File: config.mk
export PLATFORM = ihp-sg13g2
export DESIGN_NAME = clk_div_bank
export DESIGN_NICKNAME = d
export VERILOG_FILES = /design/src/rtl/clk_pkg.sv /design/src/rtl/clk_div_channel.sv /design/src/rtl/clk_div_bank.sv
export SDC_FILE = /design/constraint.sdc
export NUM_CORES = 1
export LEC_CHECK = 0
export ABC_AREA = 1
export BUFFER_PORTS_ARGS = -buffer_cell sg13g2_buf_2
export CAP_MARGIN = 20
export CORE_ASPECT_RATIO = 1.1
export CORE_UTILIZATION = 46
export CTS_BUF_LIST = sg13g2_buf_16
export DETAILED_ROUTE_END_ITERATION = 8
export GPL_ROUTABILITY_DRIVEN = 0
export MAX_ROUTING_LAYER = Metal4
export SYNTH_ARGS = -nofsm -noshare
export SYNTH_HDL_FRONTEND = slang
export SYNTH_HIERARCHICAL = 1
export SYNTH_SLANG_ARGS = --single-unit
File: constraint.sdc
create_clock -name clk_i -period 3.8 [get_ports clk_i]
set_input_delay 0.38 -clock clk_i [delete_from_list [all_inputs] [get_ports clk_i]]
set_output_delay 0.38 -clock clk_i [all_outputs]
set_load 0.01 [all_outputs]
File: src/rtl/clk_pkg.sv
// Shared defaults and divisor type for the clock-divider bank.
package clk_pkg;

  localparam int unsigned DIV_W_DEF    = 16;
  localparam int unsigned DIV_INIT_DEF = 100;

  typedef logic [DIV_W_DEF-1:0] div_t;

endpackage

File: src/rtl/clk_div_channel.sv
// One divider channel: wrap counter, shadowed divisor and 50%-duty toggle output.
module clk_div_channel
  import clk_pkg::*;
#(
  parameter int unsigned DIV_W    = DIV_W_DEF,
  parameter int unsigned DIV_INIT = DIV_INIT_DEF
) (
  input  logic             clk_i,
  input  logic             resetn_i,
  input  logic             run_i,
  input  logic             wr_i,
  input  logic [DIV_W-1:0] wr_val_i,
  output logic             clk_en_o,
  output logic             clk_o,
  output logic             pending_o
);

  logic [DIV_W-1:0] cnt_q, cnt_d;
  logic [DIV_W-1:0] div_q, div_d;
  logic [DIV_W-1:0] shadow_q, shadow_d;
  logic             pend_q, pend_d;
  logic             en_q, en_d;
  logic             clk_q, clk_d;

  logic [DIV_W-1:0] deff, deff_next;
  logic             wrap, apply;

  always_comb begin
    deff     = (div_q == '0) ? DIV_W'(1) : div_q;
    wrap     = run_i && (cnt_q >= deff - DIV_W'(1));
    cnt_d    = '0;
    if (run_i && !wrap) cnt_d = cnt_q + DIV_W'(1);

    // Staged value moves over only at a period boundary or while idle;
    // a write landing on that same edge stays staged for the next one.
    apply    = pend_q && (wrap || !run_i);
    div_d    = apply ? shadow_q : div_q;
    shadow_d = wr_i ? wr_val_i : shadow_q;
    pend_d   = wr_i ? 1'b1 : (apply ? 1'b0 : pend_q);

    // Enable is registered, so look ahead at the post-edge count and divisor.
    deff_next = (div_d == '0) ? DIV_W'(1) : div_d;
    en_d      = run_i && (cnt_d == deff_next - DIV_W'(1));
    clk_d     = run_i ? (clk_q ^ en_q) : 1'b0;
  end

  always_ff @(posedge clk_i or negedge resetn_i) begin
    if (!resetn_i) begin
      cnt_q    <= '0;
      div_q    <= DIV_W'(DIV_INIT);
      shadow_q <= DIV_W'(DIV_INIT);
      pend_q   <= 1'b0;
      en_q     <= 1'b0;
      clk_q    <= 1'b0;
    end else begin
      cnt_q    <= cnt_d;
      div_q    <= div_d;
      shadow_q <= shadow_d;
      pend_q   <= pend_d;
      en_q     <= en_d;
      clk_q    <= clk_d;
    end
  end

  assign clk_en_o  = en_q;
  assign clk_o     = clk_q;
  assign pending_o = pend_q;

endmodule

File: src/rtl/clk_div_bank.sv
// Bank of programmable clock-enable dividers gated by a lock-sequenced system reset.
module clk_div_bank
  import clk_pkg::*;
#(
  parameter int unsigned NUM_CH   = 4,
  parameter int unsigned DIV_W    = DIV_W_DEF,
  parameter int unsigned DIV_INIT = DIV_INIT_DEF,
  parameter int unsigned RST_HOLD = 16,
  localparam int unsigned CH_W    = (NUM_CH > 1) ? $clog2(NUM_CH) : 1
) (
  input  logic              clk_i,
  input  logic              resetn_i,
  input  logic              locked_i,
  input  logic              div_wr_i,
  input  logic [CH_W-1:0]   div_ch_i,
  input  logic [DIV_W-1:0]  div_val_i,
  input  logic [NUM_CH-1:0] ch_en_i,
  output logic [NUM_CH-1:0] clk_en_o,
  output logic [NUM_CH-1:0] clk_o,
  output logic [NUM_CH-1:0] pending_o,
  output logic              sys_resetn_o
);

  localparam int unsigned HOLD_W = (RST_HOLD > 0) ? $clog2(RST_HOLD + 1) : 1;

  logic              sync1_q, sync1_d;
  logic              sync2_q, sync2_d;
  logic [HOLD_W-1:0] hold_q, hold_d;
  logic              sysrst_q, sysrst_d;

  always_comb begin
    sync1_d  = locked_i;
    sync2_d  = sync1_q;
    hold_d   = '0;
    sysrst_d = 1'b0;
    if (sync2_q) begin
      if (hold_q != HOLD_W'(RST_HOLD)) begin
        hold_d = hold_q + HOLD_W'(1);
      end else begin
        hold_d   = hold_q;
        sysrst_d = 1'b1;
      end
    end
  end

  always_ff @(posedge clk_i or negedge resetn_i) begin
    if (!resetn_i) begin
      sync1_q  <= 1'b0;
      sync2_q  <= 1'b0;
      hold_q   <= '0;
      sysrst_q <= 1'b0;
    end else begin
      sync1_q  <= sync1_d;
      sync2_q  <= sync2_d;
      hold_q   <= hold_d;
      sysrst_q <= sysrst_d;
    end
  end

  assign sys_resetn_o = sysrst_q;

  // Out-of-range channel selects match no generate index and are dropped.
  for (genvar g = 0; g < NUM_CH; g++) begin : g_ch
    clk_div_channel #(
      .DIV_W   (DIV_W),
      .DIV_INIT(DIV_INIT)
    ) u_ch (
      .clk_i    (clk_i),
      .resetn_i (resetn_i),
      .run_i    (sysrst_q & ch_en_i[g]),
      .wr_i     (div_wr_i && (div_ch_i == CH_W'(g))),
      .wr_val_i (div_val_i),
      .clk_en_o (clk_en_o[g]),
      .clk_o    (clk_o[g]),
      .pending_o(pending_o[g])
    );
  end

endmodule

==> flow_summary.ini, run 1 <==
[clock_tree]
clockRootBuffer = buf_16
clock_path_buffers = 3
clkLatencyLatePin_ps = 250
cts_tree = done
numCtsBuffers = 32
clkSinkCount = 212
htree_levels = 2
cts-hold-fix-buffers = 0
clk_pin_slew_worst_paths_ps = 20

[timing]
fin_crit_ps = 3750
worst_slew_pin_slew_ps = 378
setup-tns-final_ps = 0
holdWs_ps = 193
finalHoldViolCount = 0
drv_slew = 0
drv_fanout = 0
clock.fmax_mhz = 267
setup_ws_ps = 52.0
setup_viol = 0
clock_skew_ps = 4.68
relSlewSlack = 0.849
rsz0062_at_grt = true
fin_crit_sh = 0.986

[synth]
synth_area_mm2 = 0.0236
yosys.area.top_type = dfrbpq_1
synthCells = 1809
synth_top_area_share = 0.439
synth_area_leaders = dfrbpq_1, nand2_1, nor2_1
ys_warn_count = 7
synth.distinct_cells = 30
ys_top_cells_by_count = nand2_1, nor2_1, inv_1, dfrbpq_1, nand3_1
ys_seq_elements = 212
synth-main-ff-cell = dfrbpq_1
seq_area_frac_synth = 0.439
synth_fp_nets = 1835
synthMostInstantiatedCell = nand2_1
syn_avg_cell_area_um2 = 13.1

[power_and_ir_drop]
pwr_density_cell_mw_per_mm2 = 291
p_leak_nw = 1570
total_power_mw = 7.99
ir_worst_vdd_v = 0.00613

[setup_path]
path_delay_family = simple AND/OR/NAND/NOR gates
crit_slowest_cell = dfrbpq_2
crit_path_max_incr_delay_ps = 190
criticalPathCategory = register to register
rr_worst_depth = 40
crit_buf_inv = 17
endpoint_kind = register
cp.arrival_ps = 3870
start_kind = register
path_max_fanout = 8
cpMostUsedCell = buf_1
required_ps = 3930
crit_cells = 40

[finish]
n_antenna_cell = 0
stdcell_area_mm2 = 0.0275
utilization = 0.544
fin_cells = 2069
area_delta_synth_final_pct = 16.1
fin_nets = 2095
layout-drive-gt1-share = 0.146

[drt]
routed_wl_um = 44800
dr.first_iter.drc_count = 599
ant_nets = 0
drc = 0
via_count = 11882
wl_per_cell_um = 21.7
routed_via_density = 5.74
drt_pass1_iterations = 5

[global_routing]
grt_pass1_wl_um = 68700
grt_max_degree = 9
grt_pass1_vias = 11285
overflow = 0
antenna_found_initial = 0
grt_usage = 0.113

[worst_hold_path]
min_path_cells = 0
min-delay-path-class = register to register

[floorplanning]
io_pins = 39
n_tap_cell = 0
start_util = 0.468
dieWidth_um = 251
die_h_um = 273
core.rowCount = 62
core_mm2 = 0.0505
fp.dieArea_mm2 = 0.0685

[placed_design]
placed_area_mm2 = 0.0245
io_buffers = 38
dp_slack_ps = -64.8
dp_cells = 1917
hpwl_um = 33900

[job]
maxCapViolCount = 0

[run_status]
status = complete, no violations
[flip-flops by register name, indices dropped and copies added, names as in the netlist]
| register | cells |
|---|---|
| g_ch.u_ch/shadow_q | 64 |
| g_ch.u_ch/div_q | 64 |
| g_ch.u_ch/clk_o | 4 |
| g_ch.u_ch/pending_o | 4 |
| sync1_q | 1 |
| g_ch.u_ch/clk_en_o | 4 |
| g_ch.u_ch/cnt_q | 64 |
| sys_resetn_o | 1 |
| hold_q | 5 |
| sync2_q | 1 |
[cell usage in the layout (no fill, tap or decap), drive strengths merged, types with 2 or more instances in the layout]
cell,count
buf,291
nor2,275
nand3b,8
nor2b,37
nor3,75
a21o,11
xor2,4
and2,2
a22oi,16
o21ai,20
inv,253
mux2,44
nand2,514
dfrbpq,212
a21oi,51
nand2b,36
nand4,8
nand3,163
xnor2,48
[kinds of logic (layout without fill, tap and decap cells)]
| kind of cell | after synthesis | in the layout | synth area share |
|---|---|---|---|
| AOI/OAI and AO/OA | 98 | 98 | 0.0405 |
| xor gates and xnor gates | 52 | 52 | 0.0319 |
| buffers and inverters | 284 | 544 | 0.0726 |
| DFF | 212 | 212 | 0.439 |
| muxes | 44 | 44 | 0.0338 |
| and+or+nand+nor | 1119 | 1119 | 0.382 |
[metal layers]
layer   up-vias  routed length, um  GRT usage  part of all wire
Metal1     6361                  -          -                 -
Metal2     5289              25000      0.209              0.56
Metal3      232              18500      0.127              0.41
Metal4        0               1340          0             0.030
Metal5        -                  0          -                 0
[worst paths after layout]
check / start / to / slack [ps]
setup / recovery: g_ch[1].u_ch/div_q[9] / g_ch[1].u_ch/clk_en_o / 50
hold / removal: sync1_q / sync2_q / 190
setup reg to reg: g_ch[1].u_ch/div_q[9] / g_ch[1].u_ch/clk_en_o / 50
hold reg to reg: sync1_q / sync2_q / 190
max in group asynchronous: resetn_i / g_ch[0].u_ch/cnt_q[3] / 2290
min in group asynchronous: resetn_i / hold_q[3] / 400
[what timing repair did]
action,in CTS,in global routing
gates cloned,0,0
endpoints found under the hold margin,0,0
setup buffers,1,117
pin swaps,0,81
resized for setup,0,173
setup endpoints to repair,1,4
[worst register-to-register path, delay by kind of cell (launching register included)]
kind                   cells  stage delay [ps]
AOI/OAI and AO/OA          2              210
buffers and inverters     17             1330
and+or+nand+nor           21             1890
DFF                        1              190
[layout make-up]
cell class,count,area (um^2)
Clock buffer,33,1500
Clock inverter,1,10.9
Fill cell,2940,23000
Inverter,252,1410
Multi-Input combinational cell,1313,11900
Sequential cell,212,10400
Timing Repair Buffer,258,2210
[power by group]
group          switching, mW  internal (mW)
sequential             0.216           3.60
clock                  0.656           1.27
combinational           1.33          0.920
No activity file was read; power rests on OpenSTA's default activity.
==> inputs of run 2 (changes only) <==
PLACE_DENSITY = 0.69   (was default)
SLEW_MARGIN = 20   (was default)
==> run 2 against run 1 <==
  * Register-to-register slack better by 110 ps
  * Via count decreased by 1.1%
  * Global-route usage decreased by 0.068 points
  * Maximum frequency grew 3.0%
  * Worst setup slack better by 110 ps
  * Hold slack lost 2.0 ps
  * Critical endpoint is now g_ch[3].u_ch/clk_en_o
  * Highest routed layer unchanged
==> flow_summary.ini, run 2 (synthesized netlist as in run 1, its figures left out) <==
[power_and_ir_drop]
pwr_density_cell_mw_per_mm2 = 291
p_leak_nw = 1600
ir_worst_vdd_v = 0.00468
total_power_mw = 7.90

[finish]
top_regs = g_ch.u_ch/cnt_q x64, g_ch.u_ch/div_q x64, g_ch.u_ch/shadow_q x64
nFillCells = 2889
final_common_cell = nand2_1
ff_latch_area_mm2 = 0.0104
most-common-layout-cells = nand2_1, inv_1, nor2_1
fin_cells = 2048
layout-drive-gt1-share = 0.125
multi_input_area_mm2 = 0.0118
n_antenna_cell = 0
area_delta_synth_final_pct = 14.7
fin_nets = 2074

[drt]
routed_wl_um = 44400
drc = 0
dr.first_iter.drc_count = 678
drt_pass1_iterations = 5
wl_per_cell_um = 21.7
via_count = 11748
routed_via_density = 5.74
ant_nets = 0

[floorplanning]
start_util = 0.468
fp.dieArea_mm2 = 0.0685
die_h_um = 273
core_mm2 = 0.0505
dieWidth_um = 251
core.rowCount = 62
io_pins = 39
n_tap_cell = 0

[setup_path]
path_max_fanout = 8
endpoint_kind = register
cpMostUsedCell = nand3_1
criticalPathCategory = register to register
cp.arrival_ps = 3770
crit_slowest_cell = dfrbpq_1
r2r-end = g_ch[3].u_ch/clk_en_o
required_ps = 3930
ff2ff_setup_slack_ps = 160
crit_path_max_incr_delay_ps = 210
r2r-start = g_ch[3].u_ch/div_q[4]
start_kind = register
rr_worst_depth = 34

[timing]
fin_crit_ps = 3640
relSlewSlack = 0.743
setup_ws_ps = 160
fin_crit_sh = 0.958
finalHoldViolCount = 0
worst_slew_pin_slew_ps = 645
clock.fmax_mhz = 275
clock_skew_ps = 5.84
holdWs_ps = 191
drv_fanout = 0
setup_viol = 0
rsz0062_at_grt = true
drv_slew = 0

[clock_tree]
clkSinkCount = 212
clk_pin_slew_worst_paths_ps = 30
htree_levels = 2
clock_path_buffers = 3
clkLatencyLatePin_ps = 250
cts_tree = done
numCtsBuffers = 32
clockRootBuffer = buf_16

[worst_hold_path]
hold_end = sync2_q
min_path_cells = 0
min-delay-path-class = register to register
hp-start = sync1_q

[placed_design]
io_buffers = 38
dp_slack_ps = -25.4
hpwl_um = 33600
dp_cells = 1912

[global_routing]
grt_usage = 0.113
antenna_found_initial = 0
overflow = 0
grt_pass1_vias = 11052
grt_max_degree = 9
grt_pass1_wl_um = 67700

[run_status]
status = complete, no violations

[job]
maxCapViolCount = 0
run 2: changes by cell type in the layout (fill, tap and decap cells not counted), sizes merged:
cell,before,now
buf,291,270
run 2: worst max path at each step:
stage                          start                    end  cells past startpoint
2_1_floorplan  g_ch[1].u_ch/div_q[9]  g_ch[1].u_ch/clk_en_o                     37
3_3_place_gp   g_ch[3].u_ch/div_q[2]  g_ch[3].u_ch/clk_en_o                     37
3_5_place_dp   g_ch[1].u_ch/div_q[7]  g_ch[1].u_ch/clk_en_o                     37
4_1_cts        g_ch[3].u_ch/div_q[9]  g_ch[3].u_ch/clk_en_o                     39
5_1_grt        g_ch[3].u_ch/div_q[5]  g_ch[3].u_ch/clk_en_o                     41
6_report       g_ch[3].u_ch/div_q[4]  g_ch[3].u_ch/clk_en_o                     34
run 2: final cells by class:
type | count | area share
clock inverters | 1 | 0.000401
clock buffers | 33 | 0.0552
inverters | 252 | 0.0517
flip-flops and latches | 212 | 0.384
multi-input cells | 1313 | 0.435
repair buffers | 237 | 0.0734
run 2: per-layer routing:
layer   global-route usage  vias to the layer above  routed length, um
Metal5                   -                        -                  0
Metal4                   0                        0               1530
Metal3               0.126                      238              18300
Metal2               0.208                     5191              24500
Metal1                   -                     6319                  -
run 2: timing repair:
| action | CTS | global route |
|---|---|---|
| cloned | 0 | 0 |
| hold endpoints to repair | 0 | 0 |
| gates resized for setup | 0 | 118 |
| setup endpoints to repair | 2 | 4 |
| hold buffers | 0 | 0 |
| pin swaps | 0 | 48 |
| setup buffers | 3 | 99 |
run 2: power breakdown:
| part | switching (mW) | internal [mW] | total (mW) |
|---|---|---|---|
| Sequential | 0.219 | 3.59 | 3.81 |
| Combinational | 1.29 | 0.868 | 2.16 |
| Clock | 0.665 | 1.27 | 1.93 |
| Total | 2.17 | 5.72 | 7.90 |
run 2: worst max-delay path, delay by kind of cell, from the launching register on:
kind / cells / cell delay, ps
flip-flops: 1 / 210
AND/OR/NAND/NOR: 25 / 2440
AO/OA/AOI/OAI: 2 / 220
buffers and inverters: 6 / 520
XOR/XNOR: 1 / 130
run 2: stage by stage:
stage,setup TNS [ps],area (um^2),util
3_5_place_dp,-49.6,24400,0.483
5_1_grt,-403,27100,0.537
6_report,0,27100,0.537
4_1_cts,0,25900,0.514
2_1_floorplan,0,23600,-
3_3_place_gp,0,24400,0.483
==> inputs of run 3 (changes only) <==
PLACE_DENSITY = default   (was 0.69)
PLACE_DENSITY_LB_ADDON = 0.08   (was default)
==> run 3 against run 2 <==
  * Die area unchanged
  * Largest power group unchanged
  * Largest cell class unchanged
  * First-iteration DRC count decreased by 13%
  * Sequential power barely moved
  * Sequential cell count did not move
==> flow_summary.ini, run 3 (synthesized netlist as in run 1, its figures left out) <==
[run_status]
status = complete, no violations

[clock_tree]
htree_levels = 2
cts-hold-fix-buffers = 0
numCtsBuffers = 32
clk_pin_slew_worst_paths_ps = 30
clock_path_buffers = 3
clkSinkCount = 212
clkLatencyLatePin_ps = 250
cts_tree = done
clockRootBuffer = buf_16

[finish]
top_regs = g_ch.u_ch/cnt_q x64, g_ch.u_ch/div_q x64, g_ch.u_ch/shadow_q x64
fin_cells = 2077
fin_nets = 2103
layout-drive-gt1-share = 0.133
final_common_cell = nand2_1
area_delta_synth_final_pct = 16.0
most-common-layout-cells = nand2_1, inv_1, nor2_1
n_antenna_cell = 0

[drt]
wl_metal3_um = 18800
dr.first_iter.drc_count = 587
routed_via_density = 5.62
metal2_length_um = 25300
drc = 0
wl_metal4_um = 1090
routed_wl_um = 45300
wl_per_cell_um = 21.8
drt_pass1_iterations = 5
ant_nets = 0
via_count = 11682

[floorplanning]
fp.dieArea_mm2 = 0.0685
core.rowCount = 62
dieWidth_um = 251
die_h_um = 273
io_pins = 39
core_mm2 = 0.0505
n_tap_cell = 0
start_util = 0.468

[global_routing]
grt_max_degree = 9
grt_pass1_vias = 11494
antenna_found_initial = 0
overflow = 0
grt_pass1_wl_um = 71100
grt_usage = 0.119

[setup_path]
cp.arrival_ps = 3740
required_ps = 3940
crit_slowest_cell = o21ai_1
cpMostUsedCell = nand2_2
endpoint_kind = register
criticalPathCategory = register to register
crit_path_max_incr_delay_ps = 210
start_kind = register
path_max_fanout = 6

[power_and_ir_drop]
pwr_density_cell_mw_per_mm2 = 290
ir_worst_vdd_v = 0.00398
total_power_mw = 7.97
p_leak_nw = 1570

[timing]
rsz0062_at_grt = true
drv_fanout = 0
relSlewSlack = 0.778
worst_slew_pin_slew_ps = 556
setup_viol = 0
fin_crit_sh = 0.948
fin_crit_ps = 3600
clock.fmax_mhz = 277
clock_skew_ps = 5.77
finalHoldViolCount = 0
drv_slew = 0

[worst_hold_path]
min-delay-path-class = register to register

[job]
maxCapViolCount = 0

[placed_design]
dp_cells = 1958
io_buffers = 38
hpwl_um = 35700
-- run 3: cell types whose count changed in the layout (fill, tap and decap cells not counted), moves of 5 or more --
cell and delta:
dfrbpq_1 -5, nand2_1 -14, nand2_2 +14, nor2_1 +8, dfrbpq_2 +5, buf_1 +23, nor2_2 -8
-- run 3: power by group --
group	switching (mW)	total [mW]	internal [mW]
logic	1.31	2.23	0.919
registers	0.206	3.80	3.59
clock network	0.672	1.94	1.27
total	2.19	7.97	5.78
-- run 3: path summary, 6_finish.rpt --
check                                           start                     end  slack [ps]  depth (start not counted)
worst max register to register  g_ch[1].u_ch/div_q[9]   g_ch[1].u_ch/clk_en_o         200                         35
worst min register to register                sync1_q                 sync2_q         200                          0
min in group asynchronous                    resetn_i  g_ch[1].u_ch/div_q[14]         360                          1
worst max-delay path            g_ch[1].u_ch/div_q[9]   g_ch[1].u_ch/clk_en_o         200                         35
max in group asynchronous                    resetn_i  g_ch[3].u_ch/cnt_q[10]        2380                          5
worst min-delay path                          sync1_q                 sync2_q         200                          0
-- run 3: timing repair --
action,in CTS,in global routing
gates resized for setup,0,140
endpoints found under the setup margin,1,4
setup buffers,1,86
pin swaps,0,73
hold endpoints to repair,0,0
-- run 3: area by class of cell --
type                    count  area, um^2
inverters                 252        1410
repair buffers            266        2270
multi-input cells        1313       11800
clock inverters             1        10.9
flip-flops and latches    212       10400
clock buffers              33        1500
fillers                  2960       23100
-- run 3: stage by stage --
step	cell area, um^2	util	TNS [ps]	hold slack [ps]	setup WS, ps
2_1_floorplan	23600	-	0	184	763
4_1_cts	26300	0.520	0	192	31.5
3_5_place_dp	24700	0.490	0	192	15.1
5_1_grt	27400	0.543	-311	191	-151
3_3_place_gp	24700	0.490	0	186	2.03
6_report	27400	0.543	0	197	196
-- run 3: worst max-delay path: cells and delay by family (launching register included) --
family / cells / cell delay, ps
and+or+nand+nor: 27 / 2390
xor gates and xnor gates: 1 / 160
AOI/OAI and AO/OA: 1 / 210
DFF: 1 / 190
buffers and inverters: 6 / 520
-- run 3: per-layer routing --
layer / share of wire / up-vias / track usage
Metal5: 0 / - / -
Metal3: 0.42 / 165 / 0.133
Metal4: 0.024 / 0 / 0.000756
Metal1: - / 6384 / -
Metal2: 0.56 / 5133 / 0.218
